The PDK used here is IHP SG13G2 with a modified .lib file: the timing, capacitance and power values were changed, while the .lef, .gds and wire RC files are unchanged. All results below are for the modified .lib, and differ from what the original PDK gives.

===== src/rtl/hex_display_arbiter.sv =====
`default_nettype none
// +--------------------------------------------------------------------------+
// | Module      : hex_display_arbiter                                        |
// | Description : Round-robin owner arbitration of the 7-segment display     |
// |               value between the CPU GPIO port and a debug snapshot port, |
// |               with a minimum dwell time per grant and registered         |
// |               leading-zero blank flags for the hexdriver array.          |
// | Ports       : clk, rst (async, active-low)                               |
// |               cpu_valid/cpu_data/cpu_ready   CPU write handshake         |
// |               dbg_valid/dbg_data/dbg_ready   debug write handshake       |
// |               blank_lz                       leading-zero blank enable   |
// |               disp_val/disp_blank            value and per-digit blanks  |
// |               disp_src                       0 = CPU, 1 = debug          |
// |               hold_active                    high while a grant dwells   |
// | Revision    : 1.0  initial release                                       |
// +--------------------------------------------------------------------------+
module hex_display_arbiter #(
   parameter int NUM_DIGITS  = 8,
   parameter int HOLD_CYCLES = 50_000_000,
   parameter int HOLD_W      = $clog2(HOLD_CYCLES + 1)
) (
   input  logic                      clk,
   input  logic                      rst,
   input  logic                      cpu_valid,
   input  logic [4*NUM_DIGITS-1:0]   cpu_data,
   output logic                      cpu_ready,
   input  logic                      dbg_valid,
   input  logic [4*NUM_DIGITS-1:0]   dbg_data,
   output logic                      dbg_ready,
   input  logic                      blank_lz,
   output logic [4*NUM_DIGITS-1:0]   disp_val,
   output logic [NUM_DIGITS-1:0]     disp_blank,
   output logic                      disp_src,
   output logic                      hold_active
);

   localparam int DW = 4 * NUM_DIGITS;

   localparam logic              c_src_cpu = 1'b0;
   localparam logic              c_src_dbg = 1'b1;
   localparam logic [HOLD_W-1:0] c_reload  = HOLD_W'(HOLD_CYCLES - 1);

   typedef enum logic [1:0] {
      S_IDLE     = 2'd0,
      S_HOLD_CPU = 2'd1,
      S_HOLD_DBG = 2'd2
   } state_t;

   state_t              state_q,      state_d;
   logic [HOLD_W-1:0]   cnt_q,        cnt_d;
   logic [DW-1:0]       disp_val_q,   disp_val_d;
   logic [NUM_DIGITS-1:0] disp_blank_q, disp_blank_d;
   logic                disp_src_q,   disp_src_d;
   logic                last_src_q,   last_src_d;
   logic                upper_zero;

   always_comb begin
      state_d    = state_q;
      cnt_d      = cnt_q;
      disp_val_d = disp_val_q;
      disp_src_d = disp_src_q;
      last_src_d = last_src_q;
      cpu_ready  = 1'b0;
      dbg_ready  = 1'b0;

      case (state_q)
         S_IDLE: begin
            // On a tie the source that did not own the display last wins.
            cpu_ready = cpu_valid & (~dbg_valid | (last_src_q == c_src_dbg));
            dbg_ready = dbg_valid & (~cpu_valid | (last_src_q == c_src_cpu));
            if (cpu_ready) begin
               disp_val_d = cpu_data;
               disp_src_d = c_src_cpu;
               last_src_d = c_src_cpu;
               cnt_d      = c_reload;
               state_d    = S_HOLD_CPU;
            end else if (dbg_ready) begin
               disp_val_d = dbg_data;
               disp_src_d = c_src_dbg;
               last_src_d = c_src_dbg;
               cnt_d      = c_reload;
               state_d    = S_HOLD_DBG;
            end
         end

         S_HOLD_CPU: begin
            cpu_ready = 1'b1;
            if (cpu_valid) begin
               disp_val_d = cpu_data;
            end
            // Owner refreshes only extend the dwell while the other side is
            // quiet; a pending contender lets the count run out.
            if (cpu_valid && !dbg_valid) begin
               cnt_d = c_reload;
            end else if (cnt_q == '0) begin
               state_d = S_IDLE;
            end else begin
               cnt_d = cnt_q - 1'b1;
            end
         end

         S_HOLD_DBG: begin
            dbg_ready = 1'b1;
            if (dbg_valid) begin
               disp_val_d = dbg_data;
            end
            if (dbg_valid && !cpu_valid) begin
               cnt_d = c_reload;
            end else if (cnt_q == '0) begin
               state_d = S_IDLE;
            end else begin
               cnt_d = cnt_q - 1'b1;
            end
         end

         default: begin
            state_d = S_IDLE;
         end
      endcase
   end

   // Blank flags follow the value being loaded so they land in the same
   // cycle as disp_val. Scan from the top digit down; digit 0 is never blanked.
   always_comb begin
      disp_blank_d = '0;
      upper_zero   = 1'b1;
      for (int i = NUM_DIGITS - 1; i >= 1; i--) begin
         upper_zero      = upper_zero & (disp_val_d[4*i +: 4] == 4'h0);
         disp_blank_d[i] = blank_lz & upper_zero;
      end
   end

   always_ff @(posedge clk or negedge rst) begin
      if (!rst) begin
         state_q      <= S_IDLE;
         cnt_q        <= '0;
         disp_val_q   <= '0;
         disp_blank_q <= '0;
         disp_src_q   <= c_src_cpu;
         last_src_q   <= c_src_dbg;
      end else begin
         state_q      <= state_d;
         cnt_q        <= cnt_d;
         disp_val_q   <= disp_val_d;
         disp_blank_q <= disp_blank_d;
         disp_src_q   <= disp_src_d;
         last_src_q   <= last_src_d;
      end
   end

   assign disp_val    = disp_val_q;
   assign disp_blank  = disp_blank_q;
   assign disp_src    = disp_src_q;
   assign hold_active = (state_q != S_IDLE);

endmodule
`default_nettype wire


===== config.mk =====
export PLATFORM = ihp-sg13g2
export DESIGN_NAME = hex_display_arbiter
export DESIGN_NICKNAME = d
export VERILOG_FILES = /design/src/rtl/hex_display_arbiter.sv
export SDC_FILE = /design/constraint.sdc
export NUM_CORES = 1
export LEC_CHECK = 0
export BUFFER_PORTS_ARGS = -buffer_cell sg13g2_buf_1
export CORE_UTILIZATION = 37
export CTS_BUF_LIST = sg13g2_buf_4 sg13g2_buf_8
export DETAILED_ROUTE_END_ITERATION = 16
export GPL_TIMING_DRIVEN = 0
export LIB_FILES = /design/modified/sg13g2_stdcell_typ_1p20V_25C.lib
export PLACE_DENSITY = 0.59
export SKIP_CTS_REPAIR_TIMING = 1
export SLEW_MARGIN = 20
export SYNTH_ARGS = -nofsm -noshare
export SYNTH_HDL_FRONTEND = slang
export SYNTH_SLANG_ARGS = --single-unit

===== constraint.sdc =====
create_clock -name clk -period 1.6 [get_ports clk]
set_input_delay 0.4 -clock clk [delete_from_list [all_inputs] [get_ports clk]]
set_output_delay 0.4 -clock clk [all_outputs]
set_load 0.005 [all_outputs]

===== ihp-sg13g2_excerpts/config.mk =====
# Excerpt of ihp-sg13g2/config.mk
# A value set with ?= is a default, which the design's own settings replace.
export DONT_USE_CELLS += \
sg13g2_lgcp_1 \
sg13g2_sighold \
sg13g2_slgcp_1 \
sg13g2_dfrbp_2
export MIN_ROUTING_LAYER    ?= Metal2
export MAX_ROUTING_LAYER    ?= Metal5

===== ihp-sg13g2_excerpts/tech.lef =====
# Excerpt of ihp-sg13g2/lef/sg13g2_tech.lef
LAYER Metal2
  TYPE ROUTING ;
  DIRECTION VERTICAL ;
  PITCH 0.48 ;
  WIDTH 0.20 ;
END Metal2
LAYER Metal3
  TYPE ROUTING ;
  DIRECTION HORIZONTAL ;
  PITCH 0.42 ;
  WIDTH 0.20 ;
END Metal3
LAYER Metal4
  TYPE ROUTING ;
  DIRECTION VERTICAL ;
  PITCH 0.48 ;
  WIDTH 0.20 ;
END Metal4
LAYER Metal5
  TYPE ROUTING ;
  DIRECTION HORIZONTAL ;
  PITCH 0.42 ;
  WIDTH 0.20 ;
END Metal5
# Excerpt of ihp-sg13g2/lef/sg13g2_stdcell.lef
SITE CoreSite
  CLASS CORE ;
  SIZE 0.48 BY 3.78 ;
END CoreSite

===== ihp-sg13g2_excerpts/setRC.tcl =====
# Excerpt of ihp-sg13g2/setRC.tcl
# kohm/um and pF/um, for estimates until the routed wires are extracted.
set_layer_rc -layer Metal2 -resistance 2.53519E-03 -capacitance 1.69121E-04
set_layer_rc -layer Metal3 -resistance 1.54329E-03 -capacitance 1.82832E-04
set_layer_rc -layer Metal4 -resistance 6.31424E-04 -capacitance 1.66454E-04
set_layer_rc -layer Metal5 -resistance 6.84051E-04 -capacitance 8.57431E-05
set_wire_rc -signal -resistance 2.07259E-03 -capacitance 1.73072E-04
set_wire_rc -clock -resistance 2.48603E-03 -capacitance 1.44812E-04

===== ihp-sg13g2_excerpts/modified/cells.lib =====
/* Modified .lib (not the original IHP SG13G2 values) */
/* An excerpt, not the whole library; the values are the modified ones that the flow read. It holds,
   for a selection of cell families, the type with the most instances after synthesis (run 1). Some
   cells of the worst setup path after synthesis (run 1) are included. Delay tables are given for
   some arcs of that path, cut to the rows and columns near its slews and loads. Of an arc's
   conditions, only those that set its delay on the path are kept. The other tables are samples, cut
   to their first index points. Everything else is left out. */
/* /design/modified/sg13g2_stdcell_typ_1p20V_25C.lib (modified) */
library (sg13g2_stdcell_typ_1p20V_25C) {
  delay_model : table_lookup;
  capacitive_load_unit (1,pf);
  leakage_power_unit : "1pW";
  time_unit : "1ns";
  voltage_unit : "1V";
  nom_voltage : 1.2;
  power_lut_template (POWER_7x7ds1) {
    variable_1 : input_transition_time;
    variable_2 : total_output_net_capacitance;
  }
  lu_table_template (TIMING_DELAY_7x7ds1) {
    variable_1 : input_net_transition;
    variable_2 : total_output_net_capacitance;
  }
  power_lut_template (passive_POWER_7x1ds1) {
    variable_1 : input_transition_time;
  }
  cell (sg13g2_a22oi_1) {
    area : 10.8486;
    cell_leakage_power : 101.371;
    pin (Y) {
      direction : "output";
      function : "!((A1*A2)+(B1*B2))";
      timing () {
        related_pin : "B1";
        timing_sense : negative_unate;
        timing_type : combinational;
        when : "(A1 * !A2)";
        cell_rise (TIMING_DELAY_7x7ds1) {
          index_1 ("0.0186, 0.0966, 0.174");
          index_2 ("0.001, 0.0234, 0.039");
          values ( \
            "0.0667043, 0.221463, 0.326999", \
            "0.102485, 0.263516, 0.369377", \
            "0.12689, 0.303772, 0.410487" \
          );
        }
      }
      internal_power () {
        related_pin : "B2";
        rise_power (POWER_7x7ds1) {
          index_1 ("0.0186, 0.0966, 0.174");
          index_2 ("0.001, 0.0234");
          values ( \
            "0.0027888, 0.00305214", \
            "0.00250341, 0.00280845", \
            "0.00255989, 0.00278753" \
          );
        }
      }
    }
    pin (A1) {
      direction : "input";
      capacitance : 0.00319672;
    }
    pin (A2) {
      direction : "input";
      capacitance : 0.00318856;
    }
    pin (B1) {
      direction : "input";
      capacitance : 0.00312901;
    }
    pin (B2) {
      direction : "input";
      capacitance : 0.00310585;
    }
  }
  cell (sg13g2_and3_1) {
    area : 12.7008;
    cell_leakage_power : 104.13;
    pin (X) {
      direction : "output";
      function : "(A*B*C)";
    }
    pin (A) {
      direction : "input";
      capacitance : 0.00276393;
    }
    pin (B) {
      direction : "input";
      capacitance : 0.00274071;
    }
    pin (C) {
      direction : "input";
      capacitance : 0.0027495;
    }
  }
  cell (sg13g2_and4_1) {
    area : 14.5152;
    pin (X) {
      direction : "output";
      function : "(A*B*C*D)";
      timing () {
        related_pin : "D";
        timing_sense : positive_unate;
        timing_type : combinational;
        cell_rise (TIMING_DELAY_7x7ds1) {
          index_1 ("0.0186, 0.0966, 0.174");
          index_2 ("0.001, 0.0234, 0.039");
          values ( \
            "0.0963716, 0.153535, 0.184949", \
            "0.115657, 0.173085, 0.204411", \
            "0.129821, 0.187971, 0.21929" \
          );
        }
      }
    }
    pin (A) {
      direction : "input";
      capacitance : 0.00258305;
    }
    pin (B) {
      direction : "input";
      capacitance : 0.00272041;
    }
    pin (C) {
      direction : "input";
      capacitance : 0.0027154;
    }
    pin (D) {
      direction : "input";
      capacitance : 0.00272407;
    }
  }
  cell (sg13g2_buf_1) {
    area : 7.2576;
    cell_leakage_power : 144.515;
    pin (X) {
      direction : "output";
      function : "A";
    }
    pin (A) {
      direction : "input";
      capacitance : 0.00255763;
    }
  }
  cell (sg13g2_buf_8) {
    area : 23.5872;
    pin (X) {
      direction : "output";
      function : "A";
      timing () {
        related_pin : "A";
        timing_sense : positive_unate;
        timing_type : combinational;
        cell_rise (TIMING_DELAY_7x7ds1) {
          index_1 ("0.0186, 0.0966");
          index_2 ("0.001, 0.1872, 0.312");
          values ( \
            "0.0508421, 0.117127, 0.157046", \
            "0.0852474, 0.152602, 0.192386" \
          );
        }
      }
    }
    pin (A) {
      direction : "input";
      capacitance : 0.00967933;
    }
  }
  cell (sg13g2_dfrbpq_1) {
    area : 48.9888;
    cell_leakage_power : 433.939;
    pin (Q) {
      direction : "output";
      function : "IQ";
      timing () {
        related_pin : "CLK";
        timing_sense : non_unate;
        timing_type : rising_edge;
        cell_rise (TIMING_DELAY_7x7ds1) {
          index_1 ("0.0186, 0.0966, 0.174");
          index_2 ("0.001, 0.0234, 0.039");
          values ( \
            "0.104729, 0.148443, 0.177464", \
            "0.129902, 0.174, 0.2031", \
            "0.1471, 0.191118, 0.22021" \
          );
        }
      }
    }
    pin (CLK) {
      direction : "input";
      capacitance : 0.00276968;
      internal_power () {
        rise_power (passive_POWER_7x1ds1) {
          index_1 ("0.0186, 0.0966, 0.174");
          values ( \
            "0.0107154, 0.0103407, 0.0103663" \
          );
        }
      }
    }
    pin (D) {
      direction : "input";
      capacitance : 0.00141962;
    }
    pin (RESET_B) {
      direction : "input";
      capacitance : 0.00508666;
    }
    ff (IQ,IQN) {
      clear : "RESET_B'";
      clocked_on : "CLK";
      next_state : "D";
    }
  }
  cell (sg13g2_inv_1) {
    area : 5.4432;
    cell_leakage_power : 64.2633;
    pin (Y) {
      direction : "output";
      function : "!(A)";
      timing () {
        related_pin : "A";
        timing_sense : negative_unate;
        timing_type : combinational;
        cell_rise (TIMING_DELAY_7x7ds1) {
          index_1 ("0.0186, 0.0966");
          index_2 ("0.001, 0.0234");
          values ( \
            "0.0143953, 0.0594278", \
            "0.0278834, 0.0891653" \
          );
        }
      }
    }
    pin (A) {
      direction : "input";
      capacitance : 0.00306817;
    }
  }
  cell (sg13g2_mux2_1) {
    area : 18.144;
    cell_leakage_power : 179.827;
    pin (X) {
      direction : "output";
      function : "(!S*A0)+(S*A1)";
      timing () {
        related_pin : "A0";
        timing_sense : positive_unate;
        timing_type : combinational;
        cell_rise (TIMING_DELAY_7x7ds1) {
          index_1 ("0.0186, 0.0966, 0.174");
          index_2 ("0.001, 0.0234, 0.039");
          values ( \
            "0.0629876, 0.119291, 0.154682", \
            "0.0913016, 0.14787, 0.183338", \
            "0.110569, 0.16785, 0.203431" \
          );
        }
      }
    }
    pin (A0) {
      direction : "input";
      capacitance : 0.00339227;
    }
    pin (A1) {
      direction : "input";
      capacitance : 0.00351922;
    }
    pin (S) {
      direction : "input";
      capacitance : 0.00616138;
    }
  }
  cell (sg13g2_nand2_1) {
    area : 7.2576;
    cell_leakage_power : 119.431;
    pin (Y) {
      direction : "output";
      function : "!(A*B)";
      internal_power () {
        related_pin : "B";
        rise_power (POWER_7x7ds1) {
          index_1 ("0.0186, 0.0966, 0.174");
          index_2 ("0.001, 0.0234");
          values ( \
            "0.00193733, 0.00208386", \
            "0.00178582, 0.00194866", \
            "0.00190137, 0.00188742" \
          );
        }
      }
    }
    pin (A) {
      direction : "input";
      capacitance : 0.00395372;
    }
    pin (B) {
      direction : "input";
      capacitance : 0.00408002;
    }
  }
  cell (sg13g2_nand4_1) {
    area : 10.8864;
    pin (Y) {
      direction : "output";
      function : "!(A*B*C*D)";
      timing () {
        related_pin : "D";
        timing_sense : negative_unate;
        timing_type : combinational;
        cell_fall (TIMING_DELAY_7x7ds1) {
          index_1 ("0.0186, 0.0966, 0.174");
          index_2 ("0.001, 0.0234, 0.039");
          values ( \
            "0.0572398, 0.180014, 0.264573", \
            "0.0750679, 0.20009, 0.284898", \
            "0.087285, 0.216271, 0.30145" \
          );
        }
      }
    }
    pin (A) {
      direction : "input";
      capacitance : 0.00393331;
    }
    pin (B) {
      direction : "input";
      capacitance : 0.00412417;
    }
    pin (C) {
      direction : "input";
      capacitance : 0.00414983;
    }
    pin (D) {
      direction : "input";
      capacitance : 0.0041091;
    }
  }
  cell (sg13g2_nor2_1) {
    area : 7.2576;
    cell_leakage_power : 62.1926;
    pin (Y) {
      direction : "output";
      function : "!(A+B)";
    }
    pin (A) {
      direction : "input";
      capacitance : 0.00349678;
    }
    pin (B) {
      direction : "input";
      capacitance : 0.00335692;
    }
  }
  cell (sg13g2_nor2b_2) {
    area : 12.7008;
    pin (Y) {
      direction : "output";
      function : "!(A+!B_N)";
      timing () {
        related_pin : "B_N";
        timing_sense : positive_unate;
        timing_type : combinational;
        cell_rise (TIMING_DELAY_7x7ds1) {
          index_1 ("0.0186, 0.0966");
          index_2 ("0.001, 0.0468");
          values ( \
            "0.0652026, 0.177605", \
            "0.0967647, 0.209265" \
          );
        }
      }
    }
    pin (A) {
      direction : "input";
      capacitance : 0.0065224;
    }
    pin (B_N) {
      direction : "input";
      capacitance : 0.00308254;
    }
  }
  cell (sg13g2_o21ai_1) {
    area : 9.072;
    cell_leakage_power : 164.632;
    pin (Y) {
      direction : "output";
      function : "!((A1+A2)*B1)";
      timing () {
        related_pin : "A1";
        timing_sense : negative_unate;
        timing_type : combinational;
        cell_rise (TIMING_DELAY_7x7ds1) {
          index_1 ("0.0186, 0.0966, 0.174");
          index_2 ("0.001, 0.0234");
          values ( \
            "0.0741941, 0.248226", \
            "0.105837, 0.284196", \
            "0.126411, 0.314979" \
          );
        }
      }
    }
    pin (A1) {
      direction : "input";
      capacitance : 0.00438302;
    }
    pin (A2) {
      direction : "input";
      capacitance : 0.00434278;
    }
    pin (B1) {
      direction : "input";
      capacitance : 0.00417252;
    }
  }
  cell (sg13g2_or2_1) {
    area : 9.072;
    cell_leakage_power : 87.3202;
    pin (X) {
      direction : "output";
      function : "(A+B)";
      timing () {
        related_pin : "A";
        timing_sense : positive_unate;
        timing_type : combinational;
        cell_rise (TIMING_DELAY_7x7ds1) {
          index_1 ("0.0186, 0.0966");
          index_2 ("0.001, 0.0234");
          values ( \
            "0.054112, 0.117447", \
            "0.0897892, 0.153627" \
          );
        }
      }
    }
    pin (A) {
      direction : "input";
      capacitance : 0.00251812;
    }
    pin (B) {
      direction : "input";
      capacitance : 0.00234306;
    }
  }
  cell (sg13g2_tielo) {
    area : 7.2576;
    cell_leakage_power : 75.7809;
    pin (L_LO) {
      direction : "output";
      function : "0";
    }
  }
  cell (sg13g2_xnor2_1) {
    area : 14.5152;
    cell_leakage_power : 188.924;
    pin (Y) {
      direction : "output";
      function : "!(A^B)";
      timing () {
        related_pin : "A";
        timing_sense : non_unate;
        timing_type : combinational;
        cell_rise (TIMING_DELAY_7x7ds1) {
          index_1 ("0.0186, 0.0966, 0.174");
          index_2 ("0.001, 0.0234, 0.039");
          values ( \
            "0.0435169, 0.149132, 0.221078", \
            "0.0655502, 0.174866, 0.247103", \
            "0.0792378, 0.197094, 0.269954" \
          );
        }
      }
    }
    pin (A) {
      direction : "input";
      capacitance : 0.00787051;
    }
    pin (B) {
      direction : "input";
      capacitance : 0.00712363;
    }
  }
}

# results with the modified .lib
# The excerpt's cells in the synthesized netlist (run 1)
synth_cell_usage:
  columns: ["lib_cell", "n", "total_area_um2"]
  rows:
  - ["dfrbpq_1", 69, 3380.2]
  - ["nand2_1", 62, 450.0]
  - ["o21ai_1", 30, 272.2]
  - ["a22oi_1", 29, 314.6]
  - ["nor2_1", 24, 174.2]
  - ["inv_1", 20, 108.9]
  - ["buf_1", 15, 108.9]
  - ["and3_1", 10, 127.0]
  - ["and4_1", 6, 87.1]
  - ["nand4_1", 4, 43.5]
  - ["or2_1", 4, 36.3]
  - ["buf_8", 2, 47.2]
  - ["mux2_1", 2, 36.3]
  - ["xnor2_1", 1, 14.5]
  - ["nor2b_2", 1, 12.7]
  - ["tielo", 1, 7.3]
  - ["other types (17)", 100, 1097.7]
  - ["all cells", 380, 6318.5]

# Slew, load and delay along the worst setup path after synthesis (run 1)
# OpenSTA, ideal clock, no wires.
synth_launch:
  path_kind: "input -> register"
  port_arrival_ns: 0.4000
synth_arcs:
  columns: ["lib_cell", "arc", "edges", "in_slew_ns", "fanout", "load_pF", "cell_delay_ns"]
  rows:
  - ["buf_8", "A to X", "rise to rise", 0.0000, 10, 0.0358, 0.0550]
  - ["nor2b_2", "B_N to Y", "rise to rise", 0.0277, 1, 0.0098, 0.0906]
  - ["buf_8", "A to X", "rise to rise", 0.0508, 9, 0.0320, 0.0762]
  - ["a21oi_2", "A2 to Y", "rise to fall", 0.0280, 10, 0.0307, 0.1262]
  - ["buf_4", "A to X", "fall to fall", 0.1330, 10, 0.0299, 0.1202]
  - ["a22oi_1", "B1 to Y", "fall to rise", 0.0374, 2, 0.0070, 0.1174]
  - ["and4_1", "D to X", "rise to rise", 0.1174, 1, 0.0043, 0.1279]
  - ["nand4_1", "D to Y", "rise to fall", 0.0309, 4, 0.0170, 0.1481]
  - ["nor4_2", "A to Y", "fall to rise", 0.1508, 1, 0.0014, 0.1252]
synth_path_end:
  arrival_ns: 1.3866
  required_ns: 1.5123
  setup_slack_ns: 0.1257

# results with the modified .lib
==> results.json, run 1 <==
{
  "cp_slowest_cell": "a221oi_1",
  "fillerInstances": 1004,
  "initial_core_util_pct": 37.8,
  "io_buffers": 110,
  "antenna_cells": 0,
  "rsz0062_at_grt": "true",
  "maxCapViolCount": 0,
  "sequentialPowerShare_pct": 47.8,
  "finalHoldViolations": 0,
  "die_area_sq_mm": 0.0275,
  "finalCriticalPeriod_ns": 1.59,
  "fp.dieW_um": 166,
  "cts_num_sinks": 69,
  "critPathMostFrequentCell": "buf_2",
  "seq_area_frac_synth_pct": 53.5,
  "grt_start_max_net_pins": 17,
  "synthDistinctLibCells": 33,
  "worst_slack_ns": 0.0102,
  "switching_share_pct": 29.0,
  "path_cells": "buf_8 > buf_2 > nor2b_2 > buf_8 > buf_2 > a21oi_2 > buf_2 > a221oi_1 > and4_1 > nand4_1 > buf_4 > nor4_2",
  "place_ws_ns": -0.515,
  "synth_fp_nets": 449,
  "final_cell_mix": "160 x buf_1, 69 x dfrbpq_1, 62 x nand2_1",
  "power_frac_clock_pct": 22.0,
  "first_iter_violations": 159,
  "drv_fanout": 1,
  "cp.required_ns": 1.83,
  "layout.cells.most_common": "buf_1",
  "ys_top_cells_by_area": "dfrbpq_1 53%, nand2_1 7.1%, a22oi_1 5.0%",
  "wl_metal2_mm": 7.20,
  "crit_path_end_kind": "register",
  "num_rows": 34,
  "tightest_slew_ns": 0.277,
  "cts.clk_slew.worst_paths_ns": 0.03,
  "vias_per_cell": 6.20,
  "p_leak_uw": 0.746,
  "dr.pass1.iters": 4,
  "track_usage_pct": 7.42,
  "relSlewSlack_pct": 89.0,
  "crit_family": "buffers and inverters",
  "cts_tree": "done",
  "synth.top_cell.area_share_pct": 53.5,
  "vias": 3474,
  "hold_class": "register to register",
  "nets": 620,
  "crit_path_start_kind": "input pin",
  "synth_top_area_cell": "dfrbpq_1",
  "htreeDepth": 4,
  "wire_per_inst_um": 26.8,
  "drc": 0,
  "metal4_length_um": 654,
  "p_int_uw": 4490,
  "path_max_fanout": 8,
  "dr_wl_metal3_mm": 7.14,
  "power_density_mw_per_mm2": 802,
  "clockRootBuffer": "buf_4",
  "finalSetupTns_ns": 0,
  "final_layout_size_suffix_gt1_share_pct": 6.79,
  "io_pins": 113,
  "cp_slowest_stage_delay_ns": 0.25,
  "path_class": "input pin to register",
  "place.gp.congestion": 0.561,
  "clk_latency_ns": 0.31,
  "grt_pass1_vias": 3453,
  "core-area_sq_mm": 0.0167,
  "tap-cell-count": 0,
  "finalClockSkew_ns": 0.00287,
  "area_growth_syn_to_layout_pct": 24.9,
  "chipHeight_um": 166,
  "violations": "max-fanout violations",
  "cts.path.max_buffers": 2,
  "yosys_warnings": 1,
  "arrival_ns": 1.82,
  "final_antenna_net_count": 0,
  "syn_area_per_cell_sq_um": 16.6,
  "antenna_found_initial": 0,
  "grt_pass1_wl_mm": 22.9,
  "synth.cell_area_sq_mm": 0.00632,
  "ir_drop_v": 0.0119,
  "status": "complete, but fails checks",
  "drt_wl_total_mm": 15.0,
  "final_max_slew_viol_count": 0,
  "cts-buffers-inserted": 17,
  "setup_viol": 0,
  "share_comb_of_total_power_pct": 30.2,
  "min_period_over_period_pct": 99.4,
  "place_hpwl_mm": 11.9,
  "fmax_ghz": 0.629,
  "p_switching_uw": 1830,
  "ys_ff_latch": 69,
  "grt-ovfl-total": 0,
  "netlist_instances": 380,
  "critPathBufInv": 6
}
[routing by layer]
layer,vias to the layer above,track usage (%),part of all wire (%)
Metal5,-,0,0.080
Metal4,4,0,4.4
Metal3,90,12.5,48
Metal2,1619,17.8,48
Metal1,1761,-,-
[tightest hold or removal path: stages, from the launching register on]
cell      delay, ns
dfrbpq_1       0.12
nand2_1        0.02
nand2_1        0.02
[synth_stat cells]
master and number:
nor3_2 2, nand3_1 21, nand3b_1 8, mux2_1 2, tielo 1, nand4_1 4
nor3_1 15, or2_1 4, a221oi_1 8, and3_1 10, buf_8 2, buf_1 15
a22oi_1 29, buf_4 1, nor2b_2 1, and4_1 6, a21oi_1 9, a21oi_2 2
nor2b_1 2, dfrbpq_1 69, xnor2_1 1, or3_1 3, nor4_2 2, and2_1 3
o21ai_1 30, a21o_1 7, nor2_1 24, inv_1 20, buf_2 4, nand2_1 62
nand2b_1 5, nor4_1 5, or4_1 3
[flip-flops by register name, indices dropped and copies added (netlist names)]
register / cells
cnt_q: 26
disp_blank: 7
disp_src: 1
disp_val: 32
last_src_q: 1
state_q: 2
[path summary, 6_finish.rpt]
check | from | to | slack [ns] | cells after the start
worst max-delay path | cpu_valid | disp_blank[1]$_DFF_PN0_ | 0.01 | 12
worst min register to register | disp_val[1]$_DFFE_PN0P_ | disp_val[1]$_DFFE_PN0P_ | 0.19 | 2
max in group asynchronous | rst | disp_val[18]$_DFF_PN0_ | 0.64 | 5
worst min-delay path | disp_val[1]$_DFFE_PN0P_ | disp_val[1]$_DFFE_PN0P_ | 0.19 | 2
worst max register to register | state_q[0]$_DFFE_PN0P_ | disp_blank[1]$_DFF_PN0_ | 0.11 | 10
min in group asynchronous | rst | cnt_q[3]$_DFFE_PN0P_ | 0.37 | 2
[layout make-up]
class,instances,area [sq um],share of cell area [%]
Sequential cell,69,3380,42.8
Multi-Input combinational cell,268,2620,33.1
Timing Repair Buffer,152,1120,14.2
Clock buffer,17,392,4.97
Buffer,22,207,2.62
Inverter,20,109,1.38
Clock inverter,11,59.9,0.759
Tie cell,1,7.26,0.0920
[through the flow]
stage,cell area [sq um],hold slack [ns],util [%],instances,power (uW)
3_5_place_dp,7370,0.186,44.1,525,4900
5_1_grt,7890,0.198,47.2,560,6700
6_report,7890,0.188,47.2,560,6330
3_3_place_gp,7120,0.182,42.6,490,4780
4_1_cts,7820,0.192,46.8,553,6320
2_1_floorplan,6320,0.180,-,380,4100
[cells by family (layout without fill, tap and decap cells)]
| family | Yosys count | in the layout | synth area share [%] |
|---|---|---|---|
| AO/OA/AOI/OAI | 85 | 85 | 14.3 |
| AND/OR/NAND/NOR | 180 | 180 | 26.3 |
| flip-flops | 69 | 69 | 53.5 |
| multiplexers | 2 | 2 | 0.574 |
| other | 1 | 1 | 0.115 |
| XOR/XNOR | 1 | 1 | 0.230 |
| buffers and inverters | 42 | 222 | 5.00 |
[power by group through the flow]
stage / Sequential (uW) / Clock (uW) / Combinational, uW
finish: 3030 / 1390 / 1910
floorplan: 3030 / 0 / 1070
detailed placement: 3040 / 0 / 1860
global route: 3060 / 1510 / 2120
global placement: 3040 / 0 / 1740
CTS: 3030 / 1420 / 1870
Note: power is estimated with default switching activity, not from simulation.
==> run 2: changes to the inputs <==
Settings changed: MAX_ROUTING_LAYER set to Metal4, PLACE_DENSITY 0.59 to unset.
# results with the modified .lib
==> results.json, run 2 (synthesized netlist as in run 1, its figures left out) <==
{
  "status": "complete, but fails checks",
  "violations": "max-fanout violations",
  "min_period_over_period_pct": 98.6,
  "die_area_sq_mm": 0.0275,
  "cp.required_ns": 1.83,
  "track_usage_pct": 10.1,
  "grt.busiest_layer": "Metal2",
  "core-area_sq_mm": 0.0167,
  "sequentialPowerShare_pct": 48.1,
  "place_ws_ns": -0.663,
  "grt_use_metal4_pct": 0,
  "layout.cells.most_common": "buf_1",
  "multi_input_area_sq_mm": 0.00263,
  "tap-cell-count": 0,
  "io_pins": 113,
  "setup_viol": 0,
  "path_max_fanout": 8,
  "cts-buffers-inserted": 17,
  "maxCapViolCount": 0,
  "finalCriticalPeriod_ns": 1.58,
  "p_int_uw": 4500,
  "initial_core_util_pct": 37.8,
  "arrival_ns": 1.80,
  "finalClockSkew_ns": 0.00388,
  "area_growth_syn_to_layout_pct": 25.1,
  "regArea_sq_mm": 0.00338,
  "cts_num_sinks": 69,
  "hold_class": "register to register",
  "fp.dieW_um": 166,
  "grt_start_max_net_pins": 17,
  "place.gp.congestion": 0.716,
  "wire_per_inst_um": 26.2,
  "final_util_pct": 47.3,
  "io_buffers": 110,
  "vias_per_cell": 6.08,
  "num_rows": 34,
  "holdWs_ns": 0.190,
  "place_hpwl_mm": 11.8,
  "finalHoldViolations": 0,
  "crit_path_end_kind": "register",
  "power_frac_clock_pct": 22.0,
  "antenna_cells": 0,
  "nets": 618,
  "p_switching_uw": 1810,
  "drt_wl_total_mm": 14.6,
  "grt_pass1_vias": 3497,
  "cts.path.max_buffers": 2,
  "drc": 0,
  "fmax_ghz": 0.634,
  "cts.clk_slew.worst_paths_ns": 0.03,
  "final_antenna_net_count": 0,
  "relSlewSlack_pct": 86.8,
  "grt_pass1_wl_mm": 22.8,
  "path_class": "input pin to register",
  "p_leak_uw": 0.748,
  "final_layout_size_suffix_gt1_share_pct": 7.71,
  "ir_drop_v": 0.0253,
  "first_iter_violations": 201,
  "finalInstanceArea_sq_mm": 0.00791,
  "finalSetupTns_ns": 0,
  "final_cell_mix": "155 x buf_1, 69 x dfrbpq_1, 62 x nand2_1",
  "grt-ovfl-total": 0,
  "htreeDepth": 4,
  "final_max_slew_viol_count": 0,
  "power_density_mw_per_mm2": 798,
  "cts_tree": "done",
  "clk_latency_ns": 0.31,
  "gr-usage-metal3_pct": 11.6,
  "fillerInstances": 1008,
  "largest_reg_flops": 32,
  "tightest_slew_ns": 0.332,
  "chipHeight_um": 166,
  "share_comb_of_total_power_pct": 29.9,
  "switching_share_pct": 28.7,
  "crit_path_start_kind": "input pin",
  "place_area_sq_mm": 0.00738,
  "grtUsagemetal2_pct": 18.1,
  "drv_fanout": 1,
  "worst_slack_ns": 0.0232,
  "clockRootBuffer": "buf_4",
  "vias": 3392,
  "antenna_found_initial": 0,
  "dr.pass1.iters": 4
}
[run 2: cell types whose count changed in the layout (fill, tap and decap cells not counted)]
cell	previous run	this run
buf_4	3	5
buf_2	10	11
nand2b_1	5	3
buf_1	160	155
nand2b_2	0	2
[run 2: worst paths after layout]
path / slack, ns / end / start / cells past startpoint
setup / recovery: 0.02 / disp_blank[1]$_DFF_PN0_ / cpu_valid / 14
hold / removal: 0.19 / disp_val[0]$_DFFE_PN0P_ / disp_val[0]$_DFFE_PN0P_ / 2
setup reg to reg: 0.07 / disp_blank[1]$_DFF_PN0_ / state_q[0]$_DFFE_PN0P_ / 12
hold reg to reg: 0.19 / disp_val[0]$_DFFE_PN0P_ / disp_val[0]$_DFFE_PN0P_ / 2
max in group asynchronous: 0.83 / cnt_q[4]$_DFFE_PN0P_ / rst / 4
min in group asynchronous: 0.50 / disp_val[25]$_DFF_PN0_ / rst / 3
[run 2: metrics by stage]
stage	total power (uW)	instances
2_1_floorplan	4100	380
3_3_place_gp	4750	490
5_1_grt	6650	558
3_5_place_dp	4890	526
6_report	6310	558
4_1_cts	6300	554
[run 2: layout make-up]
type,count,share of cell area (%)
inverter,20,1.38
timing repair buffer,150,14.2
tie,1,0.0918
multi-input combinational,268,33.2
clock inverter,11,0.757
buffer,22,2.62
clock buffer,17,4.96
sequential,69,42.8
[run 2: worst max-delay path, cell delays in order]
cell and delay, ns:
buf_8 0.05, buf_4 0.10, nor2b_2 0.10, buf_8 0.07, buf_2 0.10, a21oi_2 0.10
buf_4 0.12, buf_4 0.08, buf_2 0.11, a22oi_1 0.15, and4_1 0.15, nand4_1 0.08
buf_4 0.10, nor4_2 0.10
[run 2: power groups by stage]
stage	sequential (uW)	clock [uW]	combinational (uW)
2_1_floorplan	3030	0	1070
3_3_place_gp	3040	0	1700
3_5_place_dp	3050	0	1840
4_1_cts	3030	1420	1850
5_1_grt	3070	1500	2080
6_report	3040	1390	1890
[run 2: per-layer routing]
metal   routed length [um]  share of wire (%)
Metal2                7660                 52
Metal3                6710                 46
Metal4                 244                1.7
Metal5                   0                  0
==> run 3: changes to the inputs <==
Settings changed: SETUP_SLACK_MARGIN set to 0.5.
# results with the modified .lib
==> results.json, run 3 (synthesized netlist as in run 1, its figures left out) <==
{
  "power_frac_clock_pct": 20.0,
  "fillerInstances": 941,
  "dr.pass1.iters": 4,
  "drt_wl_total_mm": 16.7,
  "power_density_mw_per_mm2": 795,
  "cts-buffers-inserted": 17,
  "status": "complete, but fails checks",
  "grt_pass1_vias": 3493,
  "p_int_uw": 5020,
  "dp_cells": 525,
  "cts.clk_slew.worst_paths_ns": 0.03,
  "clk_latency_ns": 0.32,
  "initial_core_util_pct": 37.8,
  "share_comb_of_total_power_pct": 36.9,
  "place.gp.congestion": 0.755,
  "nets": 669,
  "crit_path_end_kind": "register",
  "io_buffers": 110,
  "vias": 3703,
  "track_usage_pct": 10.7,
  "setup_viol": 0,
  "wire_per_inst_um": 27.4,
  "regArea_sq_mm": 0.00338,
  "vias_per_cell": 6.08,
  "place_area_sq_mm": 0.00747,
  "antenna_cells": 0,
  "rsz0062_at_grt": "true",
  "min_period_over_period_pct": 87.5,
  "grt_pass1_wl_mm": 23.9,
  "cp.required_ns": 1.82,
  "core-area_sq_mm": 0.0167,
  "arrival_ns": 1.62,
  "final_cells": 609,
  "relSlewSlack_pct": 90.3,
  "final_layout_size_suffix_gt1_share_pct": 16.6,
  "p_leak_uw": 0.696,
  "finalInstanceArea_sq_mm": 0.00887,
  "grt_start_max_net_pins": 17,
  "violations": "max-fanout violations",
  "first_iter_violations": 237,
  "crit_path_start_kind": "input pin",
  "total_power_uw": 7050,
  "final_cell_mix": "169 x buf_1, 67 x dfrbpq_1, 60 x nand2_1",
  "fmax_ghz": 0.715,
  "finalClockSkew_ns": 0.00495,
  "multi_input_area_sq_mm": 0.00272,
  "finalCriticalPeriod_ns": 1.40,
  "clockRootBuffer": "buf_4",
  "layout.cells.most_common": "buf_1",
  "die_area_sq_mm": 0.0275,
  "fp.dieW_um": 166,
  "area_growth_syn_to_layout_pct": 40.3,
  "largest_reg_flops": 32,
  "drc": 0,
  "cts_num_sinks": 69,
  "htreeDepth": 4,
  "cts.path.max_buffers": 2,
  "place_hpwl_mm": 12.2,
  "holdWs_ns": 0.186,
  "io_pins": 113,
  "final_antenna_net_count": 0,
  "maxCapViolCount": 0,
  "tap-cell-count": 0,
  "p_switching_uw": 2030,
  "antenna_found_initial": 0,
  "path_class": "input pin to register",
  "num_rows": 34,
  "final_max_slew_viol_count": 0,
  "ir_drop_v": 0.0178,
  "cts_tree": "done",
  "finalSetupTns_ns": 0,
  "tightest_slew_ns": 0.244,
  "chipHeight_um": 166,
  "sequentialPowerShare_pct": 43.1,
  "finalHoldViolations": 0,
  "hold_class": "register to register",
  "rrSetupSlack_ns": 0.29,
  "path_max_fanout": 8,
  "drv_fanout": 1,
  "grt-ovfl-total": 0,
  "switching_share_pct": 28.8
}
-- run 3: cell types whose count changed in the layout (fill, tap and decap cells not counted), moves of 5 or more --
cell	before	now
nor2_1	24	17
buf_16	0	6
buf_1	155	169
buf_2	11	26
nor2_2	0	7
nor3_2	2	7
nor3_1	15	10
buf_8	18	31
-- run 3: worst max-delay path, cell delays in order --
cell and delay, ns:
buf_16 0.05, buf_16 0.05, nor2b_2 0.09, buf_8 0.07, buf_16 0.06, a21oi_2 0.13
buf_8 0.11, a221oi_1 0.24, and4_1 0.17, nand4_1 0.08, buf_4 0.10, nor4_2 0.06
-- run 3: final cells by class --
class	count	area share, %
buffer	22	3.79
clock buffer	17	4.42
clock inverter	11	0.675
inverter	20	1.27
multi-input combinational	268	30.7
sequential	69	38.2
tie	1	0.0819
timing repair buffer	201	20.9
-- run 3: path summary, 6_finish.rpt --
path	startpoint	to	depth (start not counted)
max in group asynchronous	rst	disp_val[2]$_DFFE_PN0P_	4
worst min register to register	disp_val[1]$_DFFE_PN0P_	disp_val[1]$_DFFE_PN0P_	2
worst min-delay path	disp_val[1]$_DFFE_PN0P_	disp_val[1]$_DFFE_PN0P_	2
worst max-delay path	cpu_valid	disp_blank[1]$_DFF_PN0_	12
min in group asynchronous	rst	disp_val[27]$_DFF_PN0_	3
worst max register to register	state_q[0]$_DFFE_PN0P_	disp_blank[1]$_DFF_PN0_	10
-- run 3: power by group through the flow --
stage	registers, uW	logic (uW)	clock network [uW]
after floorplan	3030	1140	0
after global placement	3040	1790	0
after detailed placement	3050	1960	0
after CTS	3030	1970	1430
after global routing	3070	2820	1520
final	3040	2600	1410
-- run 3: per-layer routing --
| metal | GRT usage (%) | wire length (um) | vias to the layer above |
|---|---|---|---|
| Metal1 | - | - | 1867 |
| Metal2 | 18.3 | 8470 | 1734 |
| Metal3 | 12.9 | 7770 | 102 |
| Metal4 | 0.0660 | 441 | 0 |
| Metal5 | - | 0 | - |
-- run 3: through the flow --
step	setup WS, ns	utilization [%]
3_5_place_dp	-0.499	44.7
3_3_place_gp	-0.430	43.1
2_1_floorplan	0.168	-
4_1_cts	-0.173	47.4
5_1_grt	0.129	53.0
6_report	0.201	53.0
